[src/rtl/dac_pacer_pkg.sv]
// Shared types and constants for the DAC sample pacer.
package dac_pacer_pkg;

  localparam int unsigned SHIFT_WIDTH  = 24;
  // Sample width the pair struct is built with; DATA_WIDTH of the pacer must match.
  localparam int unsigned SAMPLE_WIDTH = 14;

  typedef struct packed {
    logic [SAMPLE_WIDTH-1:0] a;
    logic [SAMPLE_WIDTH-1:0] b;
  } sample_pair_t;

  typedef enum logic [1:0] {
    IDLE,
    PRIME,
    RUN
  } pacer_state_t;

  // Cycles the driver needs for one dual-channel serial transfer.
  function automatic int unsigned min_period(input int unsigned sclk_div,
                                             input int unsigned sync_dur,
                                             input int unsigned shift_width);
    return sclk_div * (2 * shift_width + sync_dur + 1);
  endfunction

endpackage

[src/rtl/dac_pacer_fifo.sv]
// Single-clock sample-pair FIFO with occupancy output; no write-to-read bypass.
module dac_pacer_fifo
  import dac_pacer_pkg::*;
#(
  parameter int unsigned Depth = 16
) (
  input  logic                     clk_i,
  input  logic                     rst_i,
  input  logic                     push_i,
  input  sample_pair_t             wdata_i,
  input  logic                     pop_i,
  output sample_pair_t             rdata_o,
  output logic                     full_o,
  output logic                     empty_o,
  output logic [$clog2(Depth):0]   level_o
);

  localparam int unsigned PtrW = $clog2(Depth);

  logic [PtrW:0] wr_q, wr_d, rd_q, rd_d;
  sample_pair_t  mem_q [Depth];
  logic          push_ok, pop_ok;

  assign level_o = wr_q - rd_q;
  assign full_o  = (level_o == (PtrW + 1)'(Depth));
  assign empty_o = (wr_q == rd_q);
  assign push_ok = push_i & ~full_o;
  assign pop_ok  = pop_i & ~empty_o;
  assign rdata_o = mem_q[rd_q[PtrW-1:0]];

  always_comb begin
    wr_d = wr_q;
    rd_d = rd_q;
    if (push_ok) wr_d = wr_q + (PtrW + 1)'(1);
    if (pop_ok)  rd_d = rd_q + (PtrW + 1)'(1);
  end

  always_ff @(posedge clk_i or posedge rst_i) begin
    if (rst_i) begin
      wr_q <= '0;
      rd_q <= '0;
    end else begin
      wr_q <= wr_d;
      rd_q <= rd_d;
    end
  end

  // Storage needs no reset: pointer reset alone discards the contents.
  always_ff @(posedge clk_i) begin
    if (push_ok) mem_q[wr_q[PtrW-1:0]] <= wdata_i;
  end

endmodule

[src/rtl/dac_sample_pacer.sv]
// Paces buffered A/B sample pairs to the AD56x3 driver as ce strobes at a clamped period.
// Build option: DAC_SAMPLE_PACER_ZERO_ON_UNDERFLOW_EN zeroes the data on underflow ticks.
module dac_sample_pacer
  import dac_pacer_pkg::*;
#(
  parameter int unsigned DATA_WIDTH  = SAMPLE_WIDTH,
  parameter int unsigned FIFO_DEPTH  = 16,
  parameter int unsigned RATE_WIDTH  = 16,
  parameter int unsigned MIN_PERIOD  = min_period(2, 5, SHIFT_WIDTH),
  parameter int unsigned PRIME_LEVEL = 4
) (
  input  logic                          clk,
  input  logic                          reset,
  input  logic                          enable,
  input  logic [RATE_WIDTH-1:0]         period,
  input  logic                          s_valid,
  output logic                          s_ready,
  input  logic [DATA_WIDTH-1:0]         s_dataA,
  input  logic [DATA_WIDTH-1:0]         s_dataB,
  output logic                          ce,
  output logic [DATA_WIDTH-1:0]         dataA,
  output logic [DATA_WIDTH-1:0]         dataB,
  output logic                          underflow,
  output logic [15:0]                   underflowCnt,
  output logic [$clog2(FIFO_DEPTH):0]   level
);

  localparam int unsigned          LvlW     = $clog2(FIFO_DEPTH) + 1;
  localparam logic [RATE_WIDTH-1:0] MinP    = RATE_WIDTH'(MIN_PERIOD);
  localparam logic [LvlW-1:0]       PrimeLvl = LvlW'(PRIME_LEVEL);

  pacer_state_t          state_q, state_d;
  logic [RATE_WIDTH-1:0] cnt_q, cnt_d;
  logic [RATE_WIDTH-1:0] eff_period;
  logic                  ce_q, ce_d;
  sample_pair_t          out_q, out_d;
  logic                  uf_q, uf_d;
  logic [15:0]           ucnt_q, ucnt_d;

  logic                  pop, full, empty;
  sample_pair_t          head, in_pair;
  logic [LvlW-1:0]       fifo_level;

  assign in_pair    = '{a: s_dataA, b: s_dataB};
  // Held low during reset so nothing is accepted while state is being cleared.
  assign s_ready    = ~full & ~reset;
  assign eff_period = (period < MinP) ? MinP : period;

  dac_pacer_fifo #(
    .Depth (FIFO_DEPTH)
  ) u_fifo (
    .clk_i   (clk),
    .rst_i   (reset),
    .push_i  (s_valid & s_ready),
    .wdata_i (in_pair),
    .pop_i   (pop),
    .rdata_o (head),
    .full_o  (full),
    .empty_o (empty),
    .level_o (fifo_level)
  );

  always_comb begin
    state_d = state_q;
    cnt_d   = cnt_q;
    ce_d    = 1'b0;
    out_d   = out_q;
    uf_d    = 1'b0;
    ucnt_d  = ucnt_q;
    pop     = 1'b0;
    unique case (state_q)
      IDLE: begin
        cnt_d = '0;
        if (enable) begin
          state_d = PRIME;
          ucnt_d  = '0;
        end
      end
      PRIME: begin
        cnt_d = '0;
        if (!enable) begin
          state_d = IDLE;
        end else if (fifo_level >= PrimeLvl) begin
          state_d = RUN;
        end
      end
      RUN: begin
        if (!enable) begin
          state_d = IDLE;
          cnt_d   = '0;
        end else if (cnt_q == '0) begin
          // Tick: reload with the period in force right now.
          cnt_d = eff_period - RATE_WIDTH'(1);
          ce_d  = 1'b1;
          if (!empty) begin
            pop   = 1'b1;
            out_d = head;
          end else begin
            uf_d = 1'b1;
            if (ucnt_q != 16'hFFFF) ucnt_d = ucnt_q + 16'd1;
`ifdef DAC_SAMPLE_PACER_ZERO_ON_UNDERFLOW_EN
            out_d = '0;
`else
            out_d = out_q;
`endif
          end
        end else begin
          cnt_d = cnt_q - RATE_WIDTH'(1);
        end
      end
      default: state_d = IDLE;
    endcase
  end

  always_ff @(posedge clk or posedge reset) begin
    if (reset) begin
      state_q <= IDLE;
      cnt_q   <= '0;
      ce_q    <= 1'b0;
      out_q   <= '0;
      uf_q    <= 1'b0;
      ucnt_q  <= '0;
    end else begin
      state_q <= state_d;
      cnt_q   <= cnt_d;
      ce_q    <= ce_d;
      out_q   <= out_d;
      uf_q    <= uf_d;
      ucnt_q  <= ucnt_d;
    end
  end

  assign ce           = ce_q;
  assign dataA        = out_q.a;
  assign dataB        = out_q.b;
  assign underflow    = uf_q;
  assign underflowCnt = ucnt_q;
  assign level        = fifo_level;

endmodule

[config.mk]
export PLATFORM = ihp-sg13g2
export DESIGN_NAME = dac_sample_pacer
export DESIGN_NICKNAME = d
export VERILOG_FILES = /design/src/rtl/dac_pacer_pkg.sv /design/src/rtl/dac_pacer_fifo.sv /design/src/rtl/dac_sample_pacer.sv
export SDC_FILE = /design/constraint.sdc
export NUM_CORES = 1
export LEC_CHECK = 0
export ABC_AREA = 0
export BUFFER_PORTS_ARGS = -buffer_cell sg13g2_buf_2
export CORE_MARGIN = 24
export CORE_UTILIZATION = 61
export CTS_CLUSTER_DIAMETER = 100
export DETAILED_ROUTE_END_ITERATION = 7
export PLACE_DENSITY = 0.82
export SYNTH_ARGS = -nofsm -noshare
export SYNTH_HDL_FRONTEND = slang
export SYNTH_SLANG_ARGS = --single-unit
[constraint.sdc]
create_clock -name clk -period 2 [get_ports clk]
set_input_delay 0.2 -clock clk [delete_from_list [all_inputs] [get_ports clk]]
set_output_delay 0.2 -clock clk [all_outputs]
set_load 0.01 [all_outputs]
==> results list, run 1 <==
* Result of the run: complete, but fails checks
* Violated checks: max-fanout violations
* Proportion of power drawn by combinational gates: 25.8%
- Pint: 33.1 mW
* Setup Slack @ Placement: -218 ps
- Power density over the cells: 766 nW/µm²
- The filler cells instantiated in the layout total 2724.
* CTS tree: done
- The worst register-to-register path ends at u_fifo.mem_q[12][0]$_DFFE_PP_.
- Layout overhead on the synthesized area: 18.7%
* Reg power frac: 49.7%
- The startpoint identified for the worst hold timing path is enable.
* Arrival time of the worst setup path: 2290 ps
- The number of hold violations in the final report was 0.
* Post-layout power: 42.2 mW
* Worst reg2reg startpoint: u_fifo.rd_q[1]$_DFFE_PP0P_
- Most frequently used flop master after synthesis: sg13g2_dfrbpq_1
- Counting every instance in the synthesized netlist gives 1716.
* Worst path setup slack after routing: 0.188 ps
* TritonCTS buffer count: 83
- The initial antenna violation count came to 0.
- Cells on worst reg2reg path: 13
- Number of routed nets with antenna violations: 0
- Routed wire length: 83.1 mm
* Hold crit path type: in -> reg
- Iter 0 DRT Violations: 806
- Min-Delay Endpoint: underflowCnt[1]$_DFFE_PP0P_
- First-pass DRT Iterations: 5
- Subtracting the final worst setup slack from the clock period gives 2000 ps.
* Average wire per standard cell: 34.0 µm
* Class of the most critical setup path: reg -> reg
- The floorplan has 72 rows.
- Across the run, the number of max-cap violations was 0.
* Horiz. Die Dim: 324 µm
* Number of DRC violations after detailed routing: 0
* Final max-slew violation count: 0
* Clock net sink count: 522
* Fraction of final layout cells sized beyond drive strength 1: 13.2%
- Counting instances, the worst hold path has a depth of 4.
- In this run the standard cell core region covers 75000 µm².
* Switching power of the nets: 9.08 mW
- Tap Cells: 0
- Die Area: 105000 µm²
- Detailed placement finished with a half-perimeter wire length of 58.7 mm.
* Max-slew headroom: 82.5%
- Register area share after synthesis: 55.1%
- Cell leakage power: 1740 nW
- The number of antenna diodes in the final layout is 0.
- Synthesis instantiated 40 different standard cells from the library.
- A synthesized cell averages 27.0 µm².
- Clock power share: 24.5%
* Tot GR Track Use: 10.3%
* Switching Fraction: 21.5%
* Final setup violating endpoints: 0
- After detailed routing, the number of vias per cell comes to 6.28.
- The cell area that synthesis handed to floorplanning was 46400 µm².
* Last weighted congestion value of the routability-driven placer: 0.497
- Achievable clock frequency: 0.500 GHz
- Clock latency on the worst-skew pair, taken at its later pin, is 410 ps.
- STA puts the critical path data required time at 2290 ps.
- The worst-case IR drop observed on VDD is 16.7 mV.
* Slew of the pin with the lowest slew margin: 439 ps
- Final design utilization: 73.4%
- For this run, the number of Yosys warnings is 1.
- In this run the vertical extent of the chip is 324 µm.
* Clock-pin slew reported for the worst setup and hold paths after clock tree synthesis: 30 ps
- Clock skew on the completed layout was measured at 11.8 ps.
* Post-route clock period utilization: 100%
* RSZ-0062 raised after global routing: yes
- Vias after detailed routing: 15300
- Effective utilization at floorplan: 61.9%
* Buffer levels on the longest clock path: 3
- Flop2flop setup slack: 0.2 ps
- Maximum fanout along the worst path: 8
- Critical path capture point type: flop
- Gr ovfl total: 0
* Maximum level of the CTS H-tree: 4
* Nets@finish: 2478
- Root buffer cell: sg13g2_buf_8
- In this run, synthesis produced a sequential element count of 522.
* Via count of the first global-routing pass: 16600
* Pin count of the biggest net entering global routing: 17
- The first global-routing pass estimated 126 mm of wire.
- Number of I/O port buffers: 99
- Worst Setup Start Kind: flop
* Number of I/O pins: 100
- Pins over their fanout limit: 1
registers in the layout, summed over array words and instances (netlist names):
signal	cells
dataA	14
u_fifo.rd_q	5
underflowCnt	16
u_fifo.mem_q	448
cnt_q	16
dataB	14
underflow	1
state_q	2
u_fifo.wr_q	5
ce	1
power by group through the flow:
stage	Clock [mW]	Combinational, mW	Sequential, mW
3_3_place_gp	0	10.3	20.9
6_report	10.3	10.9	20.9
3_5_place_dp	0	10.5	21.0
2_1_floorplan	0	8.99	20.4
4_1_cts	10.3	10.7	21.0
5_1_grt	10.7	11.6	21.2
kinds of logic (layout without fill, tap and decap cells):
logic type                after synthesis  count (layout)  share of synthesized area, %
muxes                                 621             621                          30.3
DFF                                   522             522                          55.1
buffers and inverters                 233             513                          7.39
and+or+nand+nor                       220             220                          4.42
AOI/OAI and AO/OA                      97              97                          2.06
xor gates and xnor gates               22              22                         0.688
other                                   1             448                        0.0156
Yosys cell counts (all sizes together), types with 20 or more instances:
| cell type | count | area, µm² |
|---|---|---|
| mux2 | 481 | 8730 |
| inv | 32 | 176 |
| and2 | 22 | 200 |
| mux4 | 140 | 5330 |
| nand4 | 23 | 250 |
| buf | 201 | 3250 |
| nand2 | 38 | 279 |
| dfrbpq | 522 | 25600 |
| o21ai | 52 | 472 |
| a21oi | 23 | 214 |
| nand3 | 20 | 181 |
| nor3 | 22 | 214 |
| nor2 | 33 | 243 |
timing repair:
item | in CTS | in global routing
setup endpoints to repair | 95 | 288
resized for setup | 4 | 51
pin swaps | 6 | 12
hold buffers | 22 | 0
endpoints found under the hold margin | 46 | 0
setup buffers | 7 | 18
critical path: stages, from the launching register on:
cell and delay (ps):
sg13g2_dfrbpq_2 190, sg13g2_nand2b_2 120, sg13g2_a21oi_2 140, sg13g2_buf_1 110, sg13g2_xnor2_1 120, sg13g2_a22oi_1 110
sg13g2_or4_1 270, sg13g2_buf_4 120, sg13g2_buf_2 110, sg13g2_nand3_1 60, sg13g2_buf_4 110, sg13g2_buf_4 120
sg13g2_buf_8 110, sg13g2_mux2_1 170
area by class of cell:
type | instances | area (µm²) | area share, %
Sequential cell | 522 | 25600 | 46.5
Multi-Input combinational cell | 960 | 17400 | 31.6
Clock buffer | 98 | 4420 | 8.04
Timing Repair Buffer | 383 | 4230 | 7.69
Tie cell | 448 | 3250 | 5.91
Inverter | 32 | 176 | 0.320
how the worst max path moves through the flow:
stage / from / to / slack (ps) / cells past startpoint
2_1_floorplan: reset / s_ready / 240 / 2
3_3_place_gp: u_fifo.rd_q[1]$_DFFE_PP0P_ / u_fifo.mem_q[11][7]$_DFFE_PP_ / -210 / 8
3_5_place_dp: u_fifo.rd_q[1]$_DFFE_PP0P_ / u_fifo.mem_q[11][11]$_DFFE_PP_ / -220 / 9
4_1_cts: u_fifo.rd_q[1]$_DFFE_PP0P_ / u_fifo.mem_q[10][3]$_DFFE_PP_ / 5 / 11
5_1_grt: u_fifo.rd_q[1]$_DFFE_PP0P_ / u_fifo.mem_q[14][13]$_DFFE_PP_ / -120 / 13
6_report: u_fifo.rd_q[1]$_DFFE_PP0P_ / u_fifo.mem_q[12][0]$_DFFE_PP_ / 0.2 / 13
stage by stage:
| stage | area, µm² | TNS, ps | hold WS (ps) | std cells |
|---|---|---|---|---|
| 6_report | 55100 | 0 | 43.8 | 2443 |
| 5_1_grt | 55100 | -10410 | 3.10 | 2443 |
| 4_1_cts | 54600 | 0 | 1.58 | 2425 |
| 3_5_place_dp | 49700 | -14980 | 294 | 2298 |
| 3_3_place_gp | 49700 | -9840 | 290 | 2298 |
| 2_1_floorplan | 49600 | 0 | 273 | 2163 |
routing by layer:
metal / vias up / wire (µm) / global-route usage [%]
Metal1: 7811 / - / -
Metal2: 7205 / 46200 / 26.3
Metal3: 315 / 35000 / 16.0
Metal4: 2 / 1840 / 0.0529
Metal5: - / 7 / 0
placed cells by master, fill, tap and decap left out, types with 8 or more instances in the layout:
| cell | count |
|---|---|
| sg13g2_a21o_1 | 12 |
| sg13g2_buf_2 | 135 |
| sg13g2_buf_8 | 52 |
| sg13g2_a21oi_1 | 22 |
| sg13g2_inv_1 | 31 |
| sg13g2_or4_1 | 9 |
| sg13g2_xnor2_1 | 17 |
| sg13g2_mux4_1 | 140 |
| sg13g2_nor4_1 | 9 |
| sg13g2_buf_1 | 151 |
| sg13g2_tiehi | 448 |
| sg13g2_nor2_1 | 32 |
| sg13g2_nor3_1 | 20 |
| sg13g2_or2_1 | 8 |
| sg13g2_nand2_1 | 37 |
| sg13g2_dfrbpq_1 | 519 |
| sg13g2_o21ai_1 | 52 |
| sg13g2_buf_4 | 24 |
| sg13g2_and2_1 | 22 |
| sg13g2_buf_16 | 97 |
| sg13g2_dlygate4sd3_1 | 22 |
| sg13g2_nand3_1 | 20 |
| sg13g2_nand2b_1 | 16 |
| sg13g2_mux2_1 | 481 |
| sg13g2_nand4_1 | 23 |
Note: power is estimated with default switching activity, not from simulation.
==> run 2, diff against run 1 <==
--- a/config.mk
+++ b/config.mk
@@ -8,10 +8,10 @@
 export ABC_AREA = 0
 export BUFFER_PORTS_ARGS = -buffer_cell sg13g2_buf_2
 export CORE_MARGIN = 24
-export CORE_UTILIZATION = 61
+export CORE_UTILIZATION = 45
 export CTS_CLUSTER_DIAMETER = 100
 export DETAILED_ROUTE_END_ITERATION = 7
-export PLACE_DENSITY = 0.82
+export SETUP_SLACK_MARGIN = 0.1
 export SYNTH_ARGS = -nofsm -noshare
 export SYNTH_HDL_FRONTEND = slang
 export SYNTH_SLANG_ARGS = --single-unit
==> run 2 against run 1 <==
Compared with the run above: the run still ends with max-fanout violations unresolved; combinational power about the same; first-iteration DRC count down 20%; routed wire length up 1.5%; via count down 2.1%; non-clock buffer count shrank 8; critical path depth fell by 2; critical path type unchanged.
==> results list, run 2 (synthesis results as in run 1) <==
- Summed over all layers, the routed wires come to 84.4 mm.
- First-pass DRT Iterations: 4
- The count of pins over their slew limit came to 0.
* Last weighted congestion value of the routability-driven placer: 0.487
- Power density over the cells: 766 nW/µm²
- Worst Setup Start Kind: flop
- Initial antenna violation count: 0
* Top library cells by usage in the layout, fill and taps aside: 520 x sg13g2_dfrbpq_1, 481 x sg13g2_mux2_1, 448 x sg13g2_tiehi
- Flop2flop setup slack: 150 ps
* Maximum capacitance violations: 0
- Endpoint of the worst-slack reg-to-reg timing path: u_fifo.mem_q[11][20]$_DFFE_PP_
- Slew of the pin with the lowest slew margin: 552 ps
- The worst hold path was traced through 2 stages.
* Cell leakage power: 3350 nW
- The floorplan step set the die width to 369 µm.
* Clock net sink count: 522
- Hold Startpoint: s_dataB[9]
* Nets@finish: 2470
- Clock-pin slew reported for the worst setup and hold paths after clock tree synthesis: 20 ps
- In the routed layout, each cell is associated on average with a via count of 6.17.
- Buffer levels on the longest clock path: 3
- Required time worst endpoint: 2210 ps
- DP HPWL: 60.6 mm
- The root buffer cell chosen for the clock tree is sg13g2_buf_16.
- Setup repair after global routing could not meet its margin everywhere.
- Cell repeated most along the worst path: sg13g2_nand4_1
- After detailed routing, the average wire length per cell comes to 34.7 µm.
- Chip Height: 369 µm
- Sequence of cells on the critical path: nand2b_2 -> a21oi_2 -> buf_1 -> nand4_1 -> nand4_1 -> or4_1 -> buf_4 -> nand4_1 -> buf_8 -> buf_8 -> mux2_1
- The min-delay analysis places its worst path in the category in -> reg.
* Number of DRC violations after detailed routing: 0
* Pin count of the biggest net entering global routing: 17
* Result of the run: complete, but fails checks
* Core region area: 102000 µm²
- Compared with the post-synthesis result, the final layout area differs by 18.7%.
- The routed design could run at a clock period as short as 1850 ps.
- Tap Cells: 0
- Setup violations remaining at the end of the flow were counted as 0.
- Final Instance Count excl. Fillers: 2435
- Largest register FFs: 448
* Post-route clock period utilization: 92.5%
* CTS tree: done
* Final-report hold violation count: 0
* Delay-heaviest family, CP: simple AND/OR/NAND/NOR gates
* Violated checks: max-fanout violations
- Pin placement for this block handled 100 I/O pins.
* Critical path capture point type: flop
* Iter 0 DRT Violations: 646
* Die Area: 136000 µm²
- Insertion delay to the later sink of the worst-skew pair: 330 ps
- Buffers placed on the I/O ports in this run total 99.
* Crit path largest cell delay: 260 ps
* Number of routed nets with antenna violations: 0
* Maximum level of the CTS H-tree: 4
- The repair_antennas step left the layout with diodes totalling 0.
- Pins over their fanout limit: 1
- Maximum fanout along the worst path: 8
* Tot GR Track Use: 7.97%
* Final design utilization: 54.1%
* Wire length of the first global-routing pass: 126 mm
- Together, buffers and inverters on the worst path number 4.
- Fraction of final layout cells sized beyond drive strength 1: 13.6%
* Slowest cell on the critical path: sg13g2_nand4_1
- The library cell used most frequently in the layout, excluding fill and tap cells, is sg13g2_dfrbpq_1.
* Class of the most critical setup path: reg -> reg
* Max IR drop VDD: 13.4 mV
* Number of fillers in the final layout: 5125
- Worst reg2reg startpoint: u_fifo.rd_q[1]$_DFFE_PP0P_
* Instance count after placement with tap cells included: 2306
* TritonCTS buffer count: 83
* Number of core rows: 84
- Vias after detailed routing: 15000
- Achievable clock frequency: 0.541 GHz
* Cells on worst reg2reg path: 11
* Min-Delay Endpoint: u_fifo.mem_q[8][9]$_DFFE_PP_
- STA puts the critical path data arrival time at 2060 ps.
- The number of global-route vias before repair was 16200.
* Effective utilization at floorplan: 45.6%
* Max-slew headroom: 78.0%
* Maximum clock skew at final layout: 6.45 ps
- Gr ovfl total: 0
- Setup Slack @ Placement: -67.7 ps
- Once routing completed, OpenROAD measured the worst setup slack at 151 ps.
==> run 2: worst max-delay path by stage <==
stage                               startpoint                             end  slack [ps]  cells past startpoint
floorplan                                reset                         s_ready         240                      2
global route        u_fifo.rd_q[0]$_DFFE_PP0P_     underflowCnt[6]$_DFFE_PP0P_          20                     11
finish              u_fifo.rd_q[1]$_DFFE_PP0P_  u_fifo.mem_q[11][20]$_DFFE_PP_         150                     11
global placement    u_fifo.rd_q[0]$_DFFE_PP0P_   u_fifo.mem_q[12][3]$_DFFE_PP_         -40                     10
CTS                 u_fifo.rd_q[0]$_DFFE_PP0P_           dataB[11]$_DFFE_PP0P_          30                      6
detailed placement  u_fifo.rd_q[0]$_DFFE_PP0P_            dataA[7]$_DFFE_PP0P_         -70                      7
==> run 2: timing repair <==
action                                  4_1_cts  5_1_grt
hold buffers                                  0        0
pin swaps                                     3        6
gates resized for setup                      10       54
endpoints found under the setup margin       83      342
setup buffers                                 3       28
==> run 2: through the flow <==
step / setup TNS [ps] / hold WS (ps) / power, mW / cell area [µm²]
floorplan: 0 / 273 / 29.4 / 49600
global placement: -727 / 289 / 31.4 / 49900
detailed placement: -1510 / 293 / 31.7 / 49900
CTS: 0 / 13.4 / 42.1 / 54400
global route: 0 / 19.0 / 43.7 / 55100
finish: 0 / 73.5 / 42.2 / 55100
==> run 2: cell type report <==
| class | count | area [µm²] | share of cell area [%] |
|---|---|---|---|
| sequential | 522 | 25600 | 46.4 |
| timing repair buffer | 375 | 4230 | 7.68 |
| inverter | 32 | 176 | 0.320 |
| tie | 448 | 3250 | 5.90 |
| clock buffer | 98 | 4450 | 8.07 |
| multi-input combinational | 960 | 17400 | 31.6 |
==> run 2: layer usage <==
metal / global-route usage [%] / routed length (µm) / vias up
Metal3: 12.8 / 37300 / 177
Metal5: 0 / 0 / -
Metal4: 0.0801 / 1080 / 0
Metal2: 19.6 / 46000 / 7041
Metal1: - / - / 7794
==> run 2: power by group <==
group,internal [mW],total (mW),switching (mW)
sequential,19.5,20.9,1.36
combinational,6.58,10.9,4.36
clock,7.10,10.4,3.29
total,33.2,42.2,9.01
